This design was run with modified .lib files in place of the original ASAP7 PDK's. Gate delays, capacitances and power were changed (see the excerpt below), so these are not the results of the original ASAP7. The PDK's .lef, .gds and wire RC files are unchanged.

<file path="src/rtl/conv_addr_sequencer.sv">
// conv_addr_sequencer
//   Walks every output element of a convolution layer and emits its write
//   address with a valid/ready handshake. Iteration order is filter innermost,
//   then output column, then output row. Addresses are produced by incremental
//   registers only (no multiplier on the output path) and wrap modulo 2^ADDR_W.
//
//   Parameters: IMG_HEIGHT, IMG_WIDTH, KERNEL, STRIDE, NUM_FILTERS,
//               LAYOUT (0 = filter-major, 1 = pixel-interleaved), ADDR_W.
//   Ports:
//     clk, rst_n     clock (rising edge), asynchronous active-low reset
//     clear          synchronous abort to IDLE (wins over start)
//     start          begin a sequence, sampled only in IDLE
//     base_addr      base address, captured on an accepted start
//     out_ready      consumer accepts the current element
//     out_valid      element valid (high exactly while running)
//     out_addr       registered write address
//     out_filter/out_row/out_col  indices of the current element
//     out_last       current element is the final one
//     busy           not idle
//     done           one-cycle completion pulse
//     stall_cnt      RUN cycles with out_ready low (saturating)
//   Optional feature macro: CONV_ADDR_STALL_CNT_EN enables stall_cnt;
//   without it stall_cnt is tied to zero.
module conv_addr_sequencer #(
  parameter int IMG_HEIGHT  = 28,
  parameter int IMG_WIDTH   = 28,
  parameter int KERNEL      = 3,
  parameter int STRIDE      = 1,
  parameter int NUM_FILTERS = 8,
  parameter int LAYOUT      = 0,
  parameter int ADDR_W      = 32,
  localparam int OUT_H = (IMG_HEIGHT - KERNEL) / STRIDE + 1,
  localparam int OUT_W = (IMG_WIDTH - KERNEL) / STRIDE + 1,
  localparam int FW    = (NUM_FILTERS > 1) ? $clog2(NUM_FILTERS) : 1,
  localparam int RW    = (OUT_H > 1) ? $clog2(OUT_H) : 1,
  localparam int CW    = (OUT_W > 1) ? $clog2(OUT_W) : 1
) (
  input  logic              clk,
  input  logic              rst_n,
  input  logic              clear,
  input  logic              start,
  input  logic [ADDR_W-1:0] base_addr,
  input  logic              out_ready,
  output logic              out_valid,
  output logic [ADDR_W-1:0] out_addr,
  output logic [FW-1:0]     out_filter,
  output logic [RW-1:0]     out_row,
  output logic [CW-1:0]     out_col,
  output logic              out_last,
  output logic              busy,
  output logic              done,
  output logic [31:0]       stall_cnt
);

  localparam int TOTAL = OUT_H * OUT_W * NUM_FILTERS;

  localparam logic [1:0] IDLE = 2'd0;
  localparam logic [1:0] RUN  = 2'd1;
  localparam logic [1:0] DONE = 2'd2;

  localparam logic [FW-1:0]     F_MAX = FW'(NUM_FILTERS - 1);
  localparam logic [RW-1:0]     R_MAX = RW'(OUT_H - 1);
  localparam logic [CW-1:0]     C_MAX = CW'(OUT_W - 1);
  localparam logic [ADDR_W-1:0] PLANE = ADDR_W'(OUT_H * OUT_W);

  logic [1:0]        state;
  logic [FW-1:0]     f_q, f_n;
  logic [RW-1:0]     r_q, r_n;
  logic [CW-1:0]     c_q, c_n;
  logic [ADDR_W-1:0] addr_q, addr_n;
  logic [ADDR_W-1:0] pix_q, pix_n;
  logic              last_q, last_n;
  logic              xfer;
  logic              f_wrap, c_wrap, r_wrap;

  assign xfer   = (state == RUN) && out_ready;
  assign f_wrap = (f_q == F_MAX);
  assign c_wrap = (c_q == C_MAX);
  assign r_wrap = (r_q == R_MAX);

  // Next element in iteration order. For filter-major layout, pix_q tracks
  // base + r*OUT_W + c (which steps by one whenever the filter index wraps)
  // and the address adds one plane per filter step; interleaved layout is
  // simply a running +1.
  always_comb begin
    f_n    = f_q;
    c_n    = c_q;
    r_n    = r_q;
    pix_n  = pix_q;
    addr_n = addr_q;
    if (f_wrap) begin
      f_n = '0;
      if (c_wrap) begin
        c_n = '0;
        r_n = r_wrap ? '0 : r_q + 1'b1;
      end else begin
        c_n = c_q + 1'b1;
      end
    end else begin
      f_n = f_q + 1'b1;
    end
    if (LAYOUT == 1) begin
      addr_n = addr_q + 1'b1;
    end else if (f_wrap) begin
      pix_n  = pix_q + 1'b1;
      addr_n = pix_q + 1'b1;
    end else begin
      addr_n = addr_q + PLANE;
    end
    last_n = (f_n == F_MAX) && (c_n == C_MAX) && (r_n == R_MAX);
  end

  always_ff @(posedge clk or negedge rst_n) begin
    if (!rst_n) begin
      state  <= IDLE;
      f_q    <= '0;
      r_q    <= '0;
      c_q    <= '0;
      addr_q <= '0;
      pix_q  <= '0;
      last_q <= 1'b0;
    end else if (clear) begin
      state  <= IDLE;
      f_q    <= '0;
      r_q    <= '0;
      c_q    <= '0;
      addr_q <= '0;
      pix_q  <= '0;
      last_q <= 1'b0;
    end else begin
      case (state)
        IDLE: begin
          if (start) begin
            state  <= RUN;
            f_q    <= '0;
            r_q    <= '0;
            c_q    <= '0;
            addr_q <= base_addr;
            pix_q  <= base_addr;
            last_q <= (TOTAL == 1);
          end
        end
        RUN: begin
          if (xfer) begin
            if (last_q) begin
              state <= DONE;
            end else begin
              f_q    <= f_n;
              r_q    <= r_n;
              c_q    <= c_n;
              addr_q <= addr_n;
              pix_q  <= pix_n;
              last_q <= last_n;
            end
          end
        end
        default: state <= IDLE;
      endcase
    end
  end

  assign out_valid  = (state == RUN);
  assign out_addr   = addr_q;
  assign out_filter = f_q;
  assign out_row    = r_q;
  assign out_col    = c_q;
  assign out_last   = last_q;
  assign busy       = (state != IDLE);
  assign done       = (state == DONE);

`ifdef CONV_ADDR_STALL_CNT_EN
  logic [31:0] stall_q;

  always_ff @(posedge clk or negedge rst_n) begin
    if (!rst_n) begin
      stall_q <= '0;
    end else if (clear) begin
      stall_q <= '0;
    end else if ((state == IDLE) && start) begin
      stall_q <= '0;
    end else if ((state == RUN) && !out_ready && (stall_q != '1)) begin
      stall_q <= stall_q + 1'b1;
    end
  end

  assign stall_cnt = stall_q;
`else
  assign stall_cnt = '0;
`endif

endmodule

</file>
<file path="config.mk">
export PLATFORM = asap7
export DESIGN_NAME = conv_addr_sequencer
export DESIGN_NICKNAME = d
export VERILOG_FILES = /design/src/rtl/conv_addr_sequencer.sv
export SDC_FILE = /design/constraint.sdc
export NUM_CORES = 1
export LEC_CHECK = 0
export CELL_PAD_IN_SITES_DETAIL_PLACEMENT = 0
export CELL_PAD_IN_SITES_GLOBAL_PLACEMENT = 2
export CORE_UTILIZATION = 37
export CORNER = TC
export CTS_CLUSTER_SIZE = 40
export DETAILED_ROUTE_END_ITERATION = 6
export DONT_BUFFER_PORTS = 1
export PLACE_DENSITY_LB_ADDON = 0.1
export SLEW_MARGIN = 10
export SYNTH_ARGS = -nofsm -noshare
export SYNTH_HDL_FRONTEND = slang
export SYNTH_SLANG_ARGS = --single-unit
export TC_NLDM_LIB_FILES = /design/modified/asap7sc7p5t_AO_RVT_TT_nldm_211120.lib /design/modified/asap7sc7p5t_INVBUF_RVT_TT_nldm_220122.lib /design/modified/asap7sc7p5t_OA_RVT_TT_nldm_211120.lib /design/modified/asap7sc7p5t_SIMPLE_RVT_TT_nldm_211120.lib /design/modified/asap7sc7p5t_SEQ_RVT_TT_nldm_220123.lib
</file>
<file path="constraint.sdc">
# times in ps, capacitances in fF
create_clock -name clk -period 415 [get_ports clk]
set_clock_uncertainty 15 [all_clocks]
set_input_delay 20.75 -clock clk [delete_from_list [all_inputs] [get_ports clk]]
set_output_delay 20.75 -clock clk [all_outputs]
set_load 1 [all_outputs]
</file>
<file path="asap7_excerpts/config.mk">
# Some lines of asap7/config.mk
# The design's config.mk overrides what is set with ?=.
export DONT_USE_CELLS          = *x1p*_ASAP7* *xp*_ASAP7*
export DONT_USE_CELLS          += SDF* ICG*
export PLACE_DENSITY ?= 0.60
export MIN_ROUTING_LAYER       ?= M2
export MIN_CLK_ROUTING_LAYER   ?= M4
export MAX_ROUTING_LAYER       ?= M7
</file>
<file path="asap7_excerpts/tech.lef">
# Some lines of asap7/lef/asap7_tech_1x_201209.lef
LAYER M1
  TYPE ROUTING ;
  DIRECTION VERTICAL ;
  PITCH 0.036 ;
  WIDTH 0.018 ;
END M1
LAYER M2
  TYPE ROUTING ;
  DIRECTION HORIZONTAL ;
  WIDTH 0.018 ;
  PITCH 0.045 0.036 ;
END M2
LAYER M3
  TYPE ROUTING ;
  DIRECTION VERTICAL ;
  PITCH 0.036 ;
  WIDTH 0.018 ;
END M3
LAYER M4
  TYPE ROUTING ;
  DIRECTION HORIZONTAL ;
  PITCH 0.048 ;
  WIDTH 0.024 ;
END M4
LAYER M5
  TYPE ROUTING ;
  DIRECTION VERTICAL ;
  PITCH 0.048 ;
  WIDTH 0.024 ;
END M5
LAYER M6
  TYPE ROUTING ;
  DIRECTION HORIZONTAL ;
  PITCH 0.064 ;
  WIDTH 0.032 ;
END M6
LAYER M7
  TYPE ROUTING ;
  DIRECTION VERTICAL ;
  PITCH 0.064 ;
  WIDTH 0.032 ;
  TYPE ROUTING ;
  DIRECTION VERTICAL ;
END M7
# Some lines of asap7/lef/asap7sc7p5t_28_R_1x_220121a.lef
SITE asap7sc7p5t
  CLASS CORE ;
  SIZE 0.054 BY 0.270 ;
END asap7sc7p5t
</file>
<file path="asap7_excerpts/setRC.tcl">
# Some lines of asap7/setRC.tcl
# Resistance in kohm and capacitance in fF, per um of wire. Final timing uses extracted values instead.
set_layer_rc -layer M2 -resistance 4.62311E-02 -capacitance 1.84542E-01
set_layer_rc -layer M3 -resistance 3.63251E-02 -capacitance 1.53955E-01
set_layer_rc -layer M4 -resistance 2.03083E-02 -capacitance 1.89434E-01
set_layer_rc -layer M5 -resistance 1.93005E-02 -capacitance 1.71593E-01
set_layer_rc -layer M6 -resistance 1.18619E-02 -capacitance 1.76146E-01
set_layer_rc -layer M7 -resistance 1.25311E-02 -capacitance 1.47030E-01
set_wire_rc -signal -resistance 3.23151E-02 -capacitance 1.73323E-01
set_wire_rc -clock -resistance 5.13971E-02 -capacitance 1.44549E-01
</file>
<file path="asap7_excerpts/modified/cells.lib">
/* modified .lib: these are not the original PDK's values */
/* An excerpt, not the whole library; the values are the modified ones that the flow read. Cells:
   for some kinds of gate, the type with the most total area after synthesis of run 1. It also
   covers part of the worst setup path after layout of run 1. Delay tables are given for some arcs
   of that path, cut to the rows and columns near its slews and loads. Of an arc's conditions, only
   those that set its delay on the path are kept. Further tables are examples, with their first few
   index points only. All files have the units and conditions of the first. Other cells, attributes
   and tables are omitted. */
/* /design/modified/asap7sc7p5t_AO_RVT_TT_nldm_211120.lib (modified) */
library (asap7sc7p5t_AO_RVT_TT_nldm_211120) {
  delay_model : table_lookup;
  capacitive_load_unit (1,ff);
  leakage_power_unit : "1pW";
  time_unit : "1ps";
  voltage_unit : "1V";
  input_threshold_pct_fall : 50;
  input_threshold_pct_rise : 50;
  nom_voltage : 0.7;
  output_threshold_pct_fall : 50;
  output_threshold_pct_rise : 50;
  slew_lower_threshold_pct_fall : 10;
  slew_lower_threshold_pct_rise : 10;
  slew_upper_threshold_pct_fall : 90;
  slew_upper_threshold_pct_rise : 90;
  lu_table_template (delay_template_7x7_x1) {
    variable_1 : input_net_transition;
    variable_2 : total_output_net_capacitance;
  }
  power_lut_template (power_template_7x7_x1) {
    variable_1 : input_transition_time;
    variable_2 : total_output_net_capacitance;
  }
  cell (AO21x1_ASAP7_75t_R) {
    area : 0.08748;
    leakage_power () {
      value : 52.1732;
    }
    pin (Y) {
      direction : output;
      function : "(A1 * A2) + (B)";
      internal_power () {
        related_pin : "B";
        when : "(!A1 * !A2)";
        rise_power (power_template_7x7_x1) {
          index_1 ("5, 10, 20");
          index_2 ("0.72, 1.44, 2.88");
          values ( \
            "0.120276, 0.1251, 0.12905", \
            "0.115325, 0.119877, 0.123972", \
            "0.110475, 0.114311, 0.119478" \
          );
        }
      }
    }
    pin (A1) {
      direction : input;
      capacitance : 0.745074;
    }
    pin (A2) {
      direction : input;
      capacitance : 0.763827;
    }
    pin (B) {
      direction : input;
      capacitance : 0.764788;
    }
  }
  cell (AO31x2_ASAP7_75t_R) {
    area : 0.23328;
    pin (Y) {
      direction : output;
      function : "(A1 * A2 * A3) + (B)";
      timing () {
        related_pin : "A3";
        timing_sense : positive_unate;
        timing_type : combinational;
        cell_fall (delay_template_7x7_x1) {
          index_1 ("20, 40");
          index_2 ("1.44, 2.88");
          values ( \
            "17.5095, 19.7238", \
            "20.7764, 23.0381" \
          );
        }
      }
    }
    pin (A1) {
      direction : input;
      capacitance : 1.48413;
    }
    pin (A2) {
      direction : input;
      capacitance : 1.38146;
    }
    pin (A3) {
      direction : input;
      capacitance : 1.36767;
    }
    pin (B) {
      direction : input;
      capacitance : 1.22178;
    }
  }
  cell (AO32x1_ASAP7_75t_R) {
    area : 0.11664;
    pin (Y) {
      direction : output;
      function : "(A1 * A2 * A3) + (B1 * B2)";
      timing () {
        related_pin : "A3";
        timing_sense : positive_unate;
        timing_type : combinational;
        when : "(A1 * A2 * B1 * !B2)";
        cell_fall (delay_template_7x7_x1) {
          index_1 ("5, 10");
          index_2 ("0.72, 1.44");
          values ( \
            "21.4903, 23.9748", \
            "22.503, 24.9787" \
          );
        }
      }
    }
    pin (A1) {
      direction : input;
      capacitance : 0.673215;
    }
    pin (A2) {
      direction : input;
      capacitance : 0.558608;
    }
    pin (A3) {
      direction : input;
      capacitance : 0.623538;
    }
    pin (B1) {
      direction : input;
      capacitance : 0.593688;
    }
    pin (B2) {
      direction : input;
      capacitance : 0.537518;
    }
  }
}
/* /design/modified/asap7sc7p5t_INVBUF_RVT_TT_nldm_220122.lib (modified) */
library (asap7sc7p5t_INVBUF_RVT_TT_nldm_211120) {
  lu_table_template (delay_template_7x7_x1) {
    variable_1 : input_net_transition;
    variable_2 : total_output_net_capacitance;
  }
  power_lut_template (power_template_7x7_x1) {
    variable_1 : input_transition_time;
    variable_2 : total_output_net_capacitance;
  }
  cell (BUFx2_ASAP7_75t_R) {
    area : 0.0729;
    leakage_power () {
      value : 53.2061;
    }
    pin (Y) {
      direction : output;
      function : "A";
      timing () {
        related_pin : "A";
        timing_sense : positive_unate;
        timing_type : combinational;
        cell_fall (delay_template_7x7_x1) {
          index_1 ("5, 10");
          index_2 ("1.44, 2.88");
          values ( \
            "14.9599, 17.4293", \
            "16.325, 18.812" \
          );
        }
      }
      internal_power () {
        related_pin : "A";
        rise_power (power_template_7x7_x1) {
          index_1 ("5, 10, 20");
          index_2 ("1.44, 2.88, 5.76");
          values ( \
            "0.166841, 0.17482, 0.182025", \
            "0.163342, 0.170658, 0.178817", \
            "0.156059, 0.160729, 0.165968" \
          );
        }
      }
    }
    pin (A) {
      direction : input;
      capacitance : 0.560993;
    }
  }
  cell (INVx1_ASAP7_75t_R) {
    area : 0.04374;
    leakage_power () {
      value : 25.0678;
    }
    pin (Y) {
      direction : output;
      function : "!A";
      timing () {
        related_pin : "A";
        timing_sense : negative_unate;
        timing_type : combinational;
        cell_rise (delay_template_7x7_x1) {
          index_1 ("5, 10");
          index_2 ("0.72, 1.44");
          values ( \
            "6.56179, 9.34919", \
            "8.26439, 11.0351" \
          );
        }
      }
    }
    pin (A) {
      direction : input;
      capacitance : 0.843102;
    }
  }
}
/* /design/modified/asap7sc7p5t_OA_RVT_TT_nldm_211120.lib (modified) */
library (asap7sc7p5t_OA_RVT_TT_nldm_211120) {
  lu_table_template (delay_template_7x7_x1) {
    variable_1 : input_net_transition;
    variable_2 : total_output_net_capacitance;
  }
  cell (OA21x2_ASAP7_75t_R) {
    area : 0.10206;
    leakage_power () {
      value : 88.911;
    }
    pin (Y) {
      direction : output;
      function : "(A1 * B) + (A2 * B)";
      timing () {
        related_pin : "A1";
        timing_sense : positive_unate;
        timing_type : combinational;
        cell_rise (delay_template_7x7_x1) {
          index_1 ("5, 10, 20");
          index_2 ("1.44, 2.88");
          values ( \
            "24.8212, 29.161", \
            "26.6109, 30.9477", \
            "30.5063, 34.7773" \
          );
        }
      }
    }
    pin (A1) {
      direction : input;
      capacitance : 0.665621;
    }
    pin (A2) {
      direction : input;
      capacitance : 0.701869;
    }
    pin (B) {
      direction : input;
      capacitance : 0.687185;
    }
  }
}
/* /design/modified/asap7sc7p5t_SIMPLE_RVT_TT_nldm_211120.lib (modified) */
library (asap7sc7p5t_SIMPLE_RVT_TT_nldm_211120) {
  lu_table_template (delay_template_7x7_x1) {
    variable_1 : input_net_transition;
    variable_2 : total_output_net_capacitance;
  }
  cell (AND3x1_ASAP7_75t_R) {
    area : 0.08748;
    leakage_power () {
      value : 66.5016;
    }
    pin (Y) {
      direction : output;
      function : "(A * B * C)";
      timing () {
        related_pin : "A";
        timing_sense : positive_unate;
        timing_type : combinational;
        cell_rise (delay_template_7x7_x1) {
          index_1 ("5, 10, 20");
          index_2 ("0.72, 1.44");
          values ( \
            "19.9319, 23.3739", \
            "21.1111, 24.5961", \
            "23.7192, 27.1041" \
          );
        }
      }
    }
    pin (A) {
      direction : input;
      capacitance : 0.648731;
    }
    pin (B) {
      direction : input;
      capacitance : 0.608317;
    }
    pin (C) {
      direction : input;
      capacitance : 0.607519;
    }
  }
  cell (NAND2x1_ASAP7_75t_R) {
    area : 0.08748;
    leakage_power () {
      value : 41.056;
    }
    pin (Y) {
      direction : output;
      function : "(!A) + (!B)";
      timing () {
        related_pin : "A";
        timing_sense : negative_unate;
        timing_type : combinational;
        cell_rise (delay_template_7x7_x1) {
          index_1 ("5, 10");
          index_2 ("0.72, 1.44");
          values ( \
            "9.75447, 12.5408", \
            "11.3669, 14.2448" \
          );
        }
      }
    }
    pin (A) {
      direction : input;
      capacitance : 0.92087;
    }
    pin (B) {
      direction : input;
      capacitance : 0.921008;
    }
  }
  cell (NOR2x1_ASAP7_75t_R) {
    area : 0.08748;
    leakage_power () {
      value : 64.009;
    }
    pin (Y) {
      direction : output;
      function : "(!A * !B)";
      timing () {
        related_pin : "A";
        timing_sense : negative_unate;
        timing_type : combinational;
        cell_rise (delay_template_7x7_x1) {
          index_1 ("5, 10, 20");
          index_2 ("0.72, 1.44, 2.88");
          values ( \
            "7.59685, 9.89336, 14.4175", \
            "8.8276, 11.1422, 15.6899", \
            "10.7817, 13.3573, 17.9294" \
          );
        }
      }
    }
    pin (A) {
      direction : input;
      capacitance : 1.1816;
    }
    pin (B) {
      direction : input;
      capacitance : 1.20027;
    }
  }
  cell (OR3x1_ASAP7_75t_R) {
    area : 0.08748;
    leakage_power () {
      value : 40.5025;
    }
    pin (Y) {
      direction : output;
      function : "(A) + (B) + (C)";
      timing () {
        related_pin : "C";
        timing_sense : positive_unate;
        timing_type : combinational;
        cell_fall (delay_template_7x7_x1) {
          index_1 ("40, 80");
          index_2 ("0.72, 1.44, 2.88, 5.76");
          values ( \
            "40.775, 45.0188, 51.9997, 64.0121", \
            "46.9533, 51.3774, 58.6007, 70.8219" \
          );
        }
      }
    }
    pin (A) {
      direction : input;
      capacitance : 0.573764;
    }
    pin (B) {
      direction : input;
      capacitance : 0.53647;
    }
    pin (C) {
      direction : input;
      capacitance : 0.536748;
    }
  }
  cell (OR5x1_ASAP7_75t_R) {
    area : 0.11664;
    pin (Y) {
      direction : output;
      function : "(A) + (B) + (C) + (D) + (E)";
      timing () {
        related_pin : "C";
        timing_sense : positive_unate;
        timing_type : combinational;
        cell_fall (delay_template_7x7_x1) {
          index_1 ("20, 40, 80, 160");
          index_2 ("1.44, 2.88, 5.76");
          values ( \
            "59.3176, 67.8327, 81.7066", \
            "63.8627, 72.3512, 86.2329", \
            "71.491, 80.2359, 94.2664", \
            "82.8079, 91.7908, 106.246" \
          );
        }
      }
      timing () {
        related_pin : "E";
        timing_sense : positive_unate;
        timing_type : combinational;
        cell_fall (delay_template_7x7_x1) {
          index_1 ("20, 40, 80");
          index_2 ("0.72, 1.44, 2.88, 5.76, 11.52");
          values ( \
            "56.6453, 61.9409, 70.4583, 84.3337, 108.355", \
            "60.4251, 65.7367, 74.2421, 88.1157, 112.128", \
            "66.0963, 71.5062, 80.1304, 94.1316, 118.243" \
          );
        }
      }
    }
    pin (A) {
      direction : input;
      capacitance : 0.501161;
    }
    pin (B) {
      direction : input;
      capacitance : 0.455577;
    }
    pin (C) {
      direction : input;
      capacitance : 0.453966;
    }
    pin (D) {
      direction : input;
      capacitance : 0.454577;
    }
    pin (E) {
      direction : input;
      capacitance : 0.490766;
    }
  }
  cell (TIEHIx1_ASAP7_75t_R) {
    area : 0.04374;
    leakage_power () {
      value : 0.350733;
    }
    pin (H) {
      direction : output;
      function : "1";
    }
  }
  cell (XNOR2x2_ASAP7_75t_R) {
    area : 0.16038;
    leakage_power () {
      value : 141.922;
    }
    pin (Y) {
      direction : output;
      function : "(A * B) + (!A * !B)";
      timing () {
        related_pin : "A";
        timing_sense : positive_unate;
        timing_type : combinational;
        when : "B";
        cell_rise (delay_template_7x7_x1) {
          index_1 ("5, 10");
          index_2 ("1.44, 2.88");
          values ( \
            "14.7471, 17.2359", \
            "15.5247, 18.0131" \
          );
        }
      }
    }
    pin (A) {
      direction : input;
      capacitance : 1.31308;
    }
    pin (B) {
      direction : input;
      capacitance : 1.26947;
    }
  }
}
/* /design/modified/asap7sc7p5t_SEQ_RVT_TT_nldm_220123.lib (modified) */
library (asap7sc7p5t_SEQ_RVT_TT_nldm_220123) {
  lu_table_template (delay_template_7x7) {
    variable_1 : input_net_transition;
    variable_2 : total_output_net_capacitance;
  }
  power_lut_template (passive_power_template_7x1) {
    variable_1 : input_transition_time;
  }
  cell (DFFASRHQNx1_ASAP7_75t_R) {
    area : 0.37908;
    leakage_power () {
      value : 161.591;
    }
    pin (QN) {
      direction : output;
      function : "IQN";
      timing () {
        related_pin : "CLK";
        timing_sense : non_unate;
        timing_type : rising_edge;
        cell_fall (delay_template_7x7) {
          index_1 ("20, 40");
          index_2 ("1.44, 2.88");
          values ( \
            "60.0561, 68.6909", \
            "65.4378, 74.0752" \
          );
        }
      }
    }
    pin (CLK) {
      direction : input;
      capacitance : 0.541592;
      internal_power () {
        when : "(!D * !RESETN * !SETN * !QN)";
        rise_power (passive_power_template_7x1) {
          index_1 ("5, 10");
          values ( \
            "0.37916, 0.375033" \
          );
        }
      }
    }
    pin (D) {
      direction : input;
      capacitance : 0.657164;
    }
    pin (RESETN) {
      direction : input;
      capacitance : 0.865554;
    }
    pin (SETN) {
      direction : input;
      capacitance : 1.26296;
    }
    ff (IQN,IQNN) {
      clear : "!SETN";
      clocked_on : "CLK";
      next_state : "!D";
      preset : "!RESETN";
    }
  }
}
</file>
# results with the modified .lib
# Use of the excerpt's cells after synthesis of run 1
# synth_cell_usage
cell_type	n	total_area_um2
DFFASRHQNx1	80	30.326
AO21x1	78	6.823
BUFx2	82	5.978
AO32x1	37	4.316
XNOR2x2	23	3.689
INVx1	84	3.674
OR3x1	42	3.674
OA21x2	34	3.470
AND3x1	30	2.624
NAND2x1	26	2.274
OR5x1	12	1.400
NOR2x1	14	1.225
AO31x2	4	0.933
TIEHIx1	1	0.044
types not in the excerpt (22)	175	20.222
all cells	722	90.673

# Worst setup path after layout of run 1, arc by arc
# Loads are pin plus wire capacitance. Wire resistance can move a delay away from a plain table lookup.
# layout_launch
kind	register -> register
launch_clock_arrival_ps	53.9
# layout_path_arcs
cell_type	arc	edge_in_out	wire_delay_in_ps	input_slew_ps	fanout	load_fF	arc_delay_ps
DFFASRHQNx1	CLK to QN	rise to fall	0.0	25.4	3	2.28	66.5
OR5x1	E to Y	fall to fall	0.2	32.8	2	1.68	65.7
OR5x1	E to Y	fall to fall	0.2	27.6	4	3.20	73.1
OR5x1	C to Y	fall to fall	0.8	40.8	3	4.03	77.6
OR3x1	C to Y	fall to fall	1.0	48.5	1	1.56	46.9
AO31x2	A3 to Y	fall to fall	0.2	21.5	2	1.75	18.1
AO32x1	A3 to Y	fall to fall	0.3	9.4	1	0.72	22.4
BUFx2	A to Y	fall to fall	0.1	8.7	1	0.81	14.9
# layout_path_end
arrival_ps	441.7
required_ps	450.5
slack_ps	8.9

# results with the modified .lib
==> results of run 1 <==
-- flip-flops by register name, indices dropped and copies added (netlist names) --
name / flops
state: 2
out_addr: 32
out_last: 1
pix_q: 32
out_filter: 3
out_row: 5
out_col: 5
-- area by class of cell --
class,count,area (um^2)
sequential,80,30.3
tap,114,3.32
tie,112,4.90
timing repair buffer,174,13.8
clock inverter,3,0.204
multi-input combinational,469,50.2
inverter,84,3.69
clock buffer,13,1.98
fill,1364,132
-- worst paths after layout --
check | startpoint | to | slack (ps) | cells past startpoint
setup / recovery | pix_q[11]$_DFFE_PN0P_ | pix_q[31]$_DFFE_PN0P_ | 9 | 7
hold / removal | base_addr[0] | out_addr[0]$_DFFE_PN0P_ | 3 | 5
setup reg to reg | pix_q[11]$_DFFE_PN0P_ | pix_q[31]$_DFFE_PN0P_ | 9 | 7
hold reg to reg | out_addr[0]$_DFFE_PN0P_ | out_addr[0]$_DFFE_PN0P_ | 45 | 1
max in group asynchronous | rst_n | out_addr[6]$_DFFE_PN0P_ | 319 | 5
min in group asynchronous | rst_n | out_addr[15]$_DFFE_PN0P_ | 9 | 5
-- critical path, stage by stage (launching register included) --
cell,delay (ps)
DFFASRHQNx1,66
OR5x1,66
OR5x1,73
OR5x1,78
OR3x1,47
AO31x2,18
AO32x1,22
BUFx2,15
-- placed cells by master (no fill, tap or decap), drive strengths merged --
cell type,netlist,final
OA31,2,2
AND4,7,7
AND2,25,25
AO32,37,37
OR5,12,12
AOI221,1,1
AO222,1,1
AO221,6,6
AOI211,1,1
AOI21,14,14
AND5,2,2
AO31,4,4
TIELO,1,32
AND3,30,30
INV,84,87
AO21,78,78
OA21,34,34
OAI22,13,13
OAI21,23,23
OR2,14,14
OR3,42,42
BUF,87,187
DFFASRHQN,80,80
AO22,3,3
XOR2,2,2
OA211,22,22
NOR2,14,14
OR4,21,21
OA22,3,3
XNOR2,24,24
AOI22,1,1
NOR3,7,7
NAND2,26,26
TIEHI,1,80
-- timing repair --
action,in CTS,in global routing
endpoints found under the hold margin,147,1
endpoints found under the setup margin,0,1
hold buffers,124,1
setup buffers,0,1
-- routing by layer --
| layer | vias to the layer above | global-route usage (%) | part of all wire [%] |
|---|---|---|---|
| M2 | 4580 | 25.5 | 38 |
| M7 | - | 0 | 0 |
| M4 | 73 | 3.06 | 10 |
| M5 | 2 | 2.60 | 2.8 |
| M1 | 2859 | - | - |
| M6 | 0 | 0 | 0 |
| M3 | 509 | 22.5 | 49 |
-- kinds of logic after synthesis --
kind of cell / Yosys count / synth area share (%)
XOR/XNOR: 26 / 4.61
buffers and inverters: 171 / 11.1
other: 2 / 0.0965
flip-flops: 80 / 33.4
AO/OA/AOI/OAI: 243 / 30.0
AND/OR/NAND/NOR: 200 / 20.8
-- metrics by stage --
step                      instances  total power [W]  setup slack [ps]
after CTS                      1047         0.000707              7.97
after floorplan                 832         0.000459              15.2
final                          1049         0.000706              8.85
after global placement          907         0.000485              29.0
after detailed placement        907         0.000486              25.2
after global routing           1049         0.000727              1.47
-- power groups by stage --
stage,registers [W],logic (W),clock network (W)
after floorplan,0.000277,0.000182,0
after global placement,0.000277,0.000208,0
after detailed placement,0.000277,0.000209,0
after CTS,0.000271,0.000243,0.000193
after global routing,0.000272,0.000254,0.000200
final,0.000271,0.000244,0.000191
==> flow_summary_export.csv, run 1 <==
group,metric,value,unit
clocking,root_buffer,"BUFx4",
die,die-area,312,um^2
routing,totalWireLength,2850,um
sta,setup_tns,0,ps
synthesis,async_flop_share,100,%
synthesis,synth.distinct_cells,36,
pwr,powerDensity,6520,nW/um^2
placement,gp_congestion,0.588,
worst_hold_path,hold_path_class,"in2reg",
routing,drc_errors,0,
sta,layout_min_cycle_time,406,ps
pwr,power_frac_seq,38.4,%
pwr,p_sw_share,34.9,%
setup_path,cp-end-kind,"flop",
pwr,peakVddDrop,1960,uV
routing,drtIter0Drc,190,
routing,via_per_inst,7.65,
synthesis,syn-mean-instance-area,0.126,um^2
layout,drive_gt1_share,34.3,%
pwr,p_int,0.000460,W
pwr,pwr-share-clk,27.1,%
global_route,grt_max_degree,81,
placement,io_buffers,0,
pwr,p_switching,0.000246,W
synthesis,synth_cells,722,
routing,wl_m4,288,um
global_route,overflow,0,
clocking,cts.sinks,80,
setup_path,worst_ep_arrival_time,442,ps
clocking,cts_tree,"built",
sta,relSlewSlack,49.2,%
die,core-area,240,um^2
sta,fin_hold_ws,2.81,ps
routing,postRouteAntennaNets,0,
clocking,cts_made_buffers,9,
die,die_h,17.7,um
setup_path,crit_fanout,4,
die,start_util,37.8,%
pwr,combPwrFrac,34.5,%
setup_path,required,451,ps
synthesis,yosysTopAreaCell,"DFFASRHQNx1",
routing,dr_wl_m3,1400,um
global_route,grt_pass1_wl,4190,um
synthesis,ys_ff_latch,80,
setup_path,path_class,"reg2reg",
synthesis,synth_top_cell_area_share,33.4,%
clocking,clkTransAtPathRegs,25,ps
sta,slew_viol_final,0,
synthesis,synth_area_leaders,"DFFASRHQNx1, AO21x1, BUFx2",
layout,final_cell_area,108,um^2
routing,wirelength_m2,1080,um
sta,rsz0062_at_grt,"no",
synthesis,synth_area,90.7,um^2
sta,setup_viol,0,
status,status,"finished, final reports clean",
sta,finalCritPeriodShare,97.9,%
run,drv_cap,0,
synthesis,ys_warn_count,1,
global_route,grt_pass1_vias,7330,
clocking,htreeDepth,3,
layout,fin_nets,967,
synthesis,ys.flop_type,"DFFASRHQNx1",
setup_path,start_kind,"flop",
synthesis,yosysMostFrequentCell,"INVx1",
routing,num_vias,8023,
sta,fmax,2.46,GHz
synthesis,yosys-top-cells-count,"INVx1, BUFx2, DFFASRHQNx1",
layout,postLayoutCoreUtil,45.1,%
die,chipWidth,17.7,um
layout,area_growth,19.5,%
global_route,grt.total_usage,11.0,%
clocking,worstSkewPairLatency,54,ps
die,ioPinCount,118,
routing,firstDrtPassIters,3,
sta,worstMarginPinSlew,163,ps
placement,detailed_place.area,96.8,um^2
die,num_rows,57,
placement,dp_hpwl,2040,um
routing,routedWlPerCell,2.71,um
sta,hold_violations,0,
layout,diodes,0,
clocking,clk_path_buf_depth,2,
pwr,power.leakage,38.8,nW
synthesis,yosysSeqAreaShare,33.4,%
(Power assumes the default switching activity.)
==> inputs of run 2 (changes only) <==
CAP_MARGIN = 10   (was unset)
clock period = 360 ps   (was 415 ps; I/O delays follow)
# results with the modified .lib
==> flow_summary_export.csv, run 2 (same netlist as run 1, synthesis figures left out) <==
group,metric,value,unit
status,status,"complete, but fails checks",
status,violations,"negative setup slack",
global_route,m4_usage,2.99,%
setup_path,cp-end-kind,"flop",
sta,setup_viol,5,
clocking,root_buffer,"BUFx4",
die,die_h,17.7,um
clocking,cts_made_buffers,9,
clocking,clk_path_buf_depth,2,
setup_path,cp_cell_sequence,"OR5x1 -> OR5x1 -> OR5x1 -> BUFx3 -> XNOR2x2 -> AO21x1 -> AO32x1",
layout,fin_nets,1028,
clocking,htreeDepth,3,
sta,finalCritPeriodShare,103,%
setup_path,cp-startpoint,"pix_q[23]$_DFFE_PN0P_",
global_route,grtUsagem2,25.3,%
routing,postRouteAntennaNets,0,
placement,detailed_place.area,101,um^2
worst_hold_path,hold_path_class,"in2async",
global_route,grt.total_usage,11.2,%
pwr,peakVddDrop,1970,uV
setup_path,path_class,"reg2reg",
die,die-area,312,um^2
routing,drtIter0Drc,214,
layout,area_growth,24.9,%
sta,fin_hold_ws,1.21,ps
layout,seq_area,30.3,um^2
pwr,power.leakage,42.8,nW
placement,gp_congestion,0.576,
sta,slew_viol_final,0,
layout,final_cell_area,113,um^2
die,num_rows,57,
die,start_util,37.8,%
global_route,grt_pass1_vias,7542,
global_route,grt_max_degree,81,
clocking,cts.sinks,80,
layout,n_fill_cell,1368,
layout,diodes,0,
setup_path,worst_r2r_startpoint,"pix_q[23]$_DFFE_PN0P_",
layout,drive_gt1_share,38.6,%
pwr,powerDensity,6790,nW/um^2
placement,post-place-ws,-10.6,ps
sta,timing.final.ws_setup,-10.7,ps
sta,worstMarginPinSlew,162,ps
routing,routedWlPerCell,2.57,um
global_route,busiest_layer,"M2",
sta,fmax,2.70,GHz
setup_path,cpPeakStageDelay,71,ps
sta,rsz0062_at_grt,"yes",
routing,drc_errors,0,
setup_path,path_common_cell,"OR5x1",
layout,mostFrequentLayoutCells,"BUFx2, BUFx3, INVx1",
routing,firstDrtPassIters,4,
sta,layout_min_cycle_time,371,ps
placement,io_buffers,0,
setup_path,start_kind,"flop",
die,ioPinCount,118,
clocking,worstSkewPairLatency,54,ps
sta,hold_violations,0,
layout,multiInputGateArea,50.3,um^2
placement,dp_hpwl,2090,um
die,chipWidth,17.7,um
sta,setup_tns,-33.9,ps
routing,via_per_inst,7.42,
setup_path,path_delay_family,"simple AND/OR/NAND/NOR gates",
run,drv_cap,0,
setup_path,cpMaxStageDelayCell,"OR5x1",
global_route,m3_usage,23.0,%
setup_path,worst_ep_arrival_time,392,ps
pwr,power,0.000769,W
setup_path,crit_fanout,4,
die,core-area,240,um^2
setup_path,cp_num_buf_inv,1,
sta,relSlewSlack,49.4,%
global_route,grt_pass1_wl,4250,um
clocking,cts_tree,"built",
global_route,overflow,0,
setup_path,required,382,ps
routing,num_vias,8226,
layout,final_common_cell,"BUFx2",
clocking,clkTransAtPathRegs,26,ps
routing,totalWireLength,2850,um
==> run 2: tightest hold or removal path, stage by stage <==
cell and delay [ps]:
BUFx2 11, BUFx2 12, BUFx2 13, BUFx8 16, BUFx8 31
==> run 2: final timing paths <==
path | end | slack (ps) | cells past startpoint
worst max-delay path | pix_q[30]$_DFFE_PN0P_ | -11 | 7
worst min-delay path | out_addr[14]$_DFFE_PN0P_ | 1 | 5
worst max register to register | pix_q[30]$_DFFE_PN0P_ | -11 | 7
worst min register to register | out_addr[0]$_DFFE_PN0P_ | 45 | 1
max in group asynchronous | out_addr[9]$_DFFE_PN0P_ | 270 | 5
min in group clk | pix_q[29]$_DFFE_PN0P_ | 3 | 4
==> run 2: final cells by class <==
cell class	count	share of cell area, %
Multi-Input combinational cell	469	44.5
Sequential cell	80	26.8
Timing Repair Buffer	235	17.0
Tie cell	112	4.33
Inverter	84	3.27
Tap cell	114	2.94
Clock buffer	11	0.979
Clock inverter	4	0.219
==> run 2: timing repair <==
item,4_1_cts,5_1_grt
hold endpoints to repair,144,2
hold buffers,120,2
endpoints found under the setup margin,11,33
setup buffers,5,14
pin swaps,14,17
==> run 2: layer usage <==
metal / vias to the layer above / routed length (um)
M6: 0 / 0
M1: 2979 / -
M7: - / 0
M3: 564 / 1400
M2: 4583 / 1070
M5: 0 / 107
M4: 100 / 281
==> run 2: report_power, final <==
part	internal, W	leakage, nW	switching, W
Sequential	0.000286	6.78	0.0000194
Clock	0.0000542	0.612	0.000105
Combinational	0.000150	35.4	0.000154
Total	0.000490	42.8	0.000279
==> run 2: stage by stage <==
| step | utilization [%] | std cells |
|---|---|---|
| final | 47.1 | 1109 |
| after detailed placement | 42.0 | 953 |
| after global placement | 42.0 | 953 |
| after global routing | 47.1 | 1109 |
| after floorplan | - | 832 |
| after CTS | 46.5 | 1093 |
==> inputs of run 3 (changes only) <==
CORE_MARGIN = 1.5   (was unset)
CORE_UTILIZATION = 44   (was 37)
clock period = 440 ps   (was 360 ps; I/O delays follow)
# results with the modified .lib
==> flow_summary_export.csv, run 3 (same netlist as run 1, synthesis figures left out) <==
group,metric,value,unit
status,status,"finished, final reports clean",
layout,diodes,0,
die,ioPinCount,118,
sta,rsz0062_at_grt,"no",
clocking,htreeDepth,3,
sta,worstMarginPinSlew,173,ps
setup_path,path_common_cell,"OR5x1",
clocking,cts_hold_buffers,123,
pwr,power_frac_seq,39.5,%
routing,totalWireLength,2720,um
setup_path,cpPeakStageDelay,78,ps
global_route,grt_pass1_vias,7295,
pwr,powerDensity,6140,nW/um^2
sta,hold_violations,0,
setup_path,reg2reg_slack,20,ps
die,num_rows,52,
pwr,pwr-share-clk,27.0,%
layout,drive_gt1_share,33.5,%
placement,dp_hpwl,1960,um
routing,postRouteAntennaNets,0,
setup_path,cpMaxStageDelayCell,"DFFASRHQNx1",
die,start_util,45.1,%
die,die-area,301,um^2
pwr,p_sw_share,34.9,%
sta,relSlewSlack,45.9,%
setup_path,worst_ep_arrival_time,455,ps
pwr,combPwrFrac,33.6,%
setup_path,cp-end-kind,"flop",
clocking,cts.sinks,80,
worst_hold_path,hold_path_class,"in2reg",
global_route,grt_max_degree,81,
pwr,p_int,0.000428,W
sta,setup_tns,0,ps
placement,io_buffers,0,
clocking,cts_made_buffers,9,
routing,drc_errors,0,
setup_path,path_class,"reg2reg",
clocking,root_buffer,"BUFx4",
placement,gp_congestion,0.585,
global_route,grt_pass1_wl,4060,um
layout,final_common_cell,"BUFx2",
clocking,clk_path_buf_depth,2,
routing,routedWlPerCell,2.65,um
die,die_h,17.4,um
run,drv_cap,0,
sta,fin_hold_ws,2.50,ps
layout,mostFrequentLayoutCells,"BUFx2, INVx1, DFFASRHQNx1, TIEHIx1, AO21x1",
die,core-area,201,um^2
die,chipWidth,17.4,um
routing,via_per_inst,7.77,
pwr,peakVddDrop,2540,uV
setup_path,required,475,ps
sta,layout_min_cycle_time,420,ps
setup_path,start_kind,"flop",
pwr,power.leakage,37.9,nW
clocking,cts_setup_buffers,0,
clocking,cts_tree,"built",
clocking,clkTransAtPathRegs,25,ps
layout,area_growth,17.9,%
routing,num_vias,7982,
setup_path,cp_cell_sequence,"OR5x1 -> OR5x1 -> OR5x1 -> OR3x1 -> AO31x2 -> AO32x1 -> BUFx2",
pwr,p_switching,0.000229,W
global_route,grt.total_usage,10.7,%
pwr,power,0.000657,W
global_route,overflow,0,
layout,n_fill_cell,1160,
routing,drtIter0Drc,242,
sta,finalCritPeriodShare,95.4,%
routing,firstDrtPassIters,4,
layout,fin_nets,955,
layout,postLayoutCoreUtil,53.2,%
sta,setup_viol,0,
setup_path,crit_fanout,5,
clocking,worstSkewPairLatency,55,ps
sta,slew_viol_final,0,
sta,fmax,2.38,GHz
run 3: changes by cell type in the layout (fill, tap and decap cells not counted), sizes merged:
cell,before,now
BUF,246,174
run 3: worst max-delay path: cells and delay by family, from the launching register on:
family / cells / cell delay [ps]
simple gates: 4 / 266
compound gates: 2 / 40
buf+inv: 1 / 15
flops: 1 / 78
run 3: worst paths after layout:
check / start / end / cells after the start
max: pix_q[10]$_DFFE_PN0P_ / pix_q[31]$_DFFE_PN0P_ / 7
min: base_addr[29] / pix_q[29]$_DFFE_PN0P_ / 3
max reg2reg: pix_q[10]$_DFFE_PN0P_ / pix_q[31]$_DFFE_PN0P_ / 7
min reg2reg: out_addr[0]$_DFFE_PN0P_ / out_addr[0]$_DFFE_PN0P_ / 1
max in group asynchronous: rst_n / pix_q[22]$_DFFE_PN0P_ / 5
min in group asynchronous: rst_n / out_addr[17]$_DFFE_PN0P_ / 5
run 3: stage by stage:
step	area (um^2)	instances	setup WS, ps
floorplan	95.5	832	40.2
detailed placement	95.4	886	39.1
finish	107	1027	20.4
CTS	107	1025	22.8
global route	107	1027	16.8
global placement	95.4	886	42.5
run 3: layout make-up:
class                   instances  area [um^2]  area share, %
repair buffers                162         12.6           11.8
multi-input cells             469         50.2           46.9
flip-flops and latches         80         30.3           28.4
well taps                     104         3.03           2.84
inverters                      84         3.69           3.45
clock inverters                 4        0.233          0.218
tie cells                     112         4.90           4.58
clock buffers                  12         1.91           1.79
run 3: power by group through the flow:
stage | Clock (W) | Combinational, W | Sequential [W]
floorplan | 0 | 0.000172 | 0.000261
global placement | 0 | 0.000187 | 0.000265
detailed placement | 0 | 0.000188 | 0.000265
CTS | 0.000178 | 0.000219 | 0.000259
global route | 0.000184 | 0.000230 | 0.000260
finish | 0.000177 | 0.000221 | 0.000259
run 3: metal layers:
layer,wire length [um],part of all wire [%],vias to the layer above,track usage [%]
M7,0,0,-,0
M5,82,3.0,0,2.63
M6,0,0,0,0
M1,-,-,2834,-
M2,995,37,4508,24.1
M4,297,11,79,3.33
M3,1350,49,561,21.8
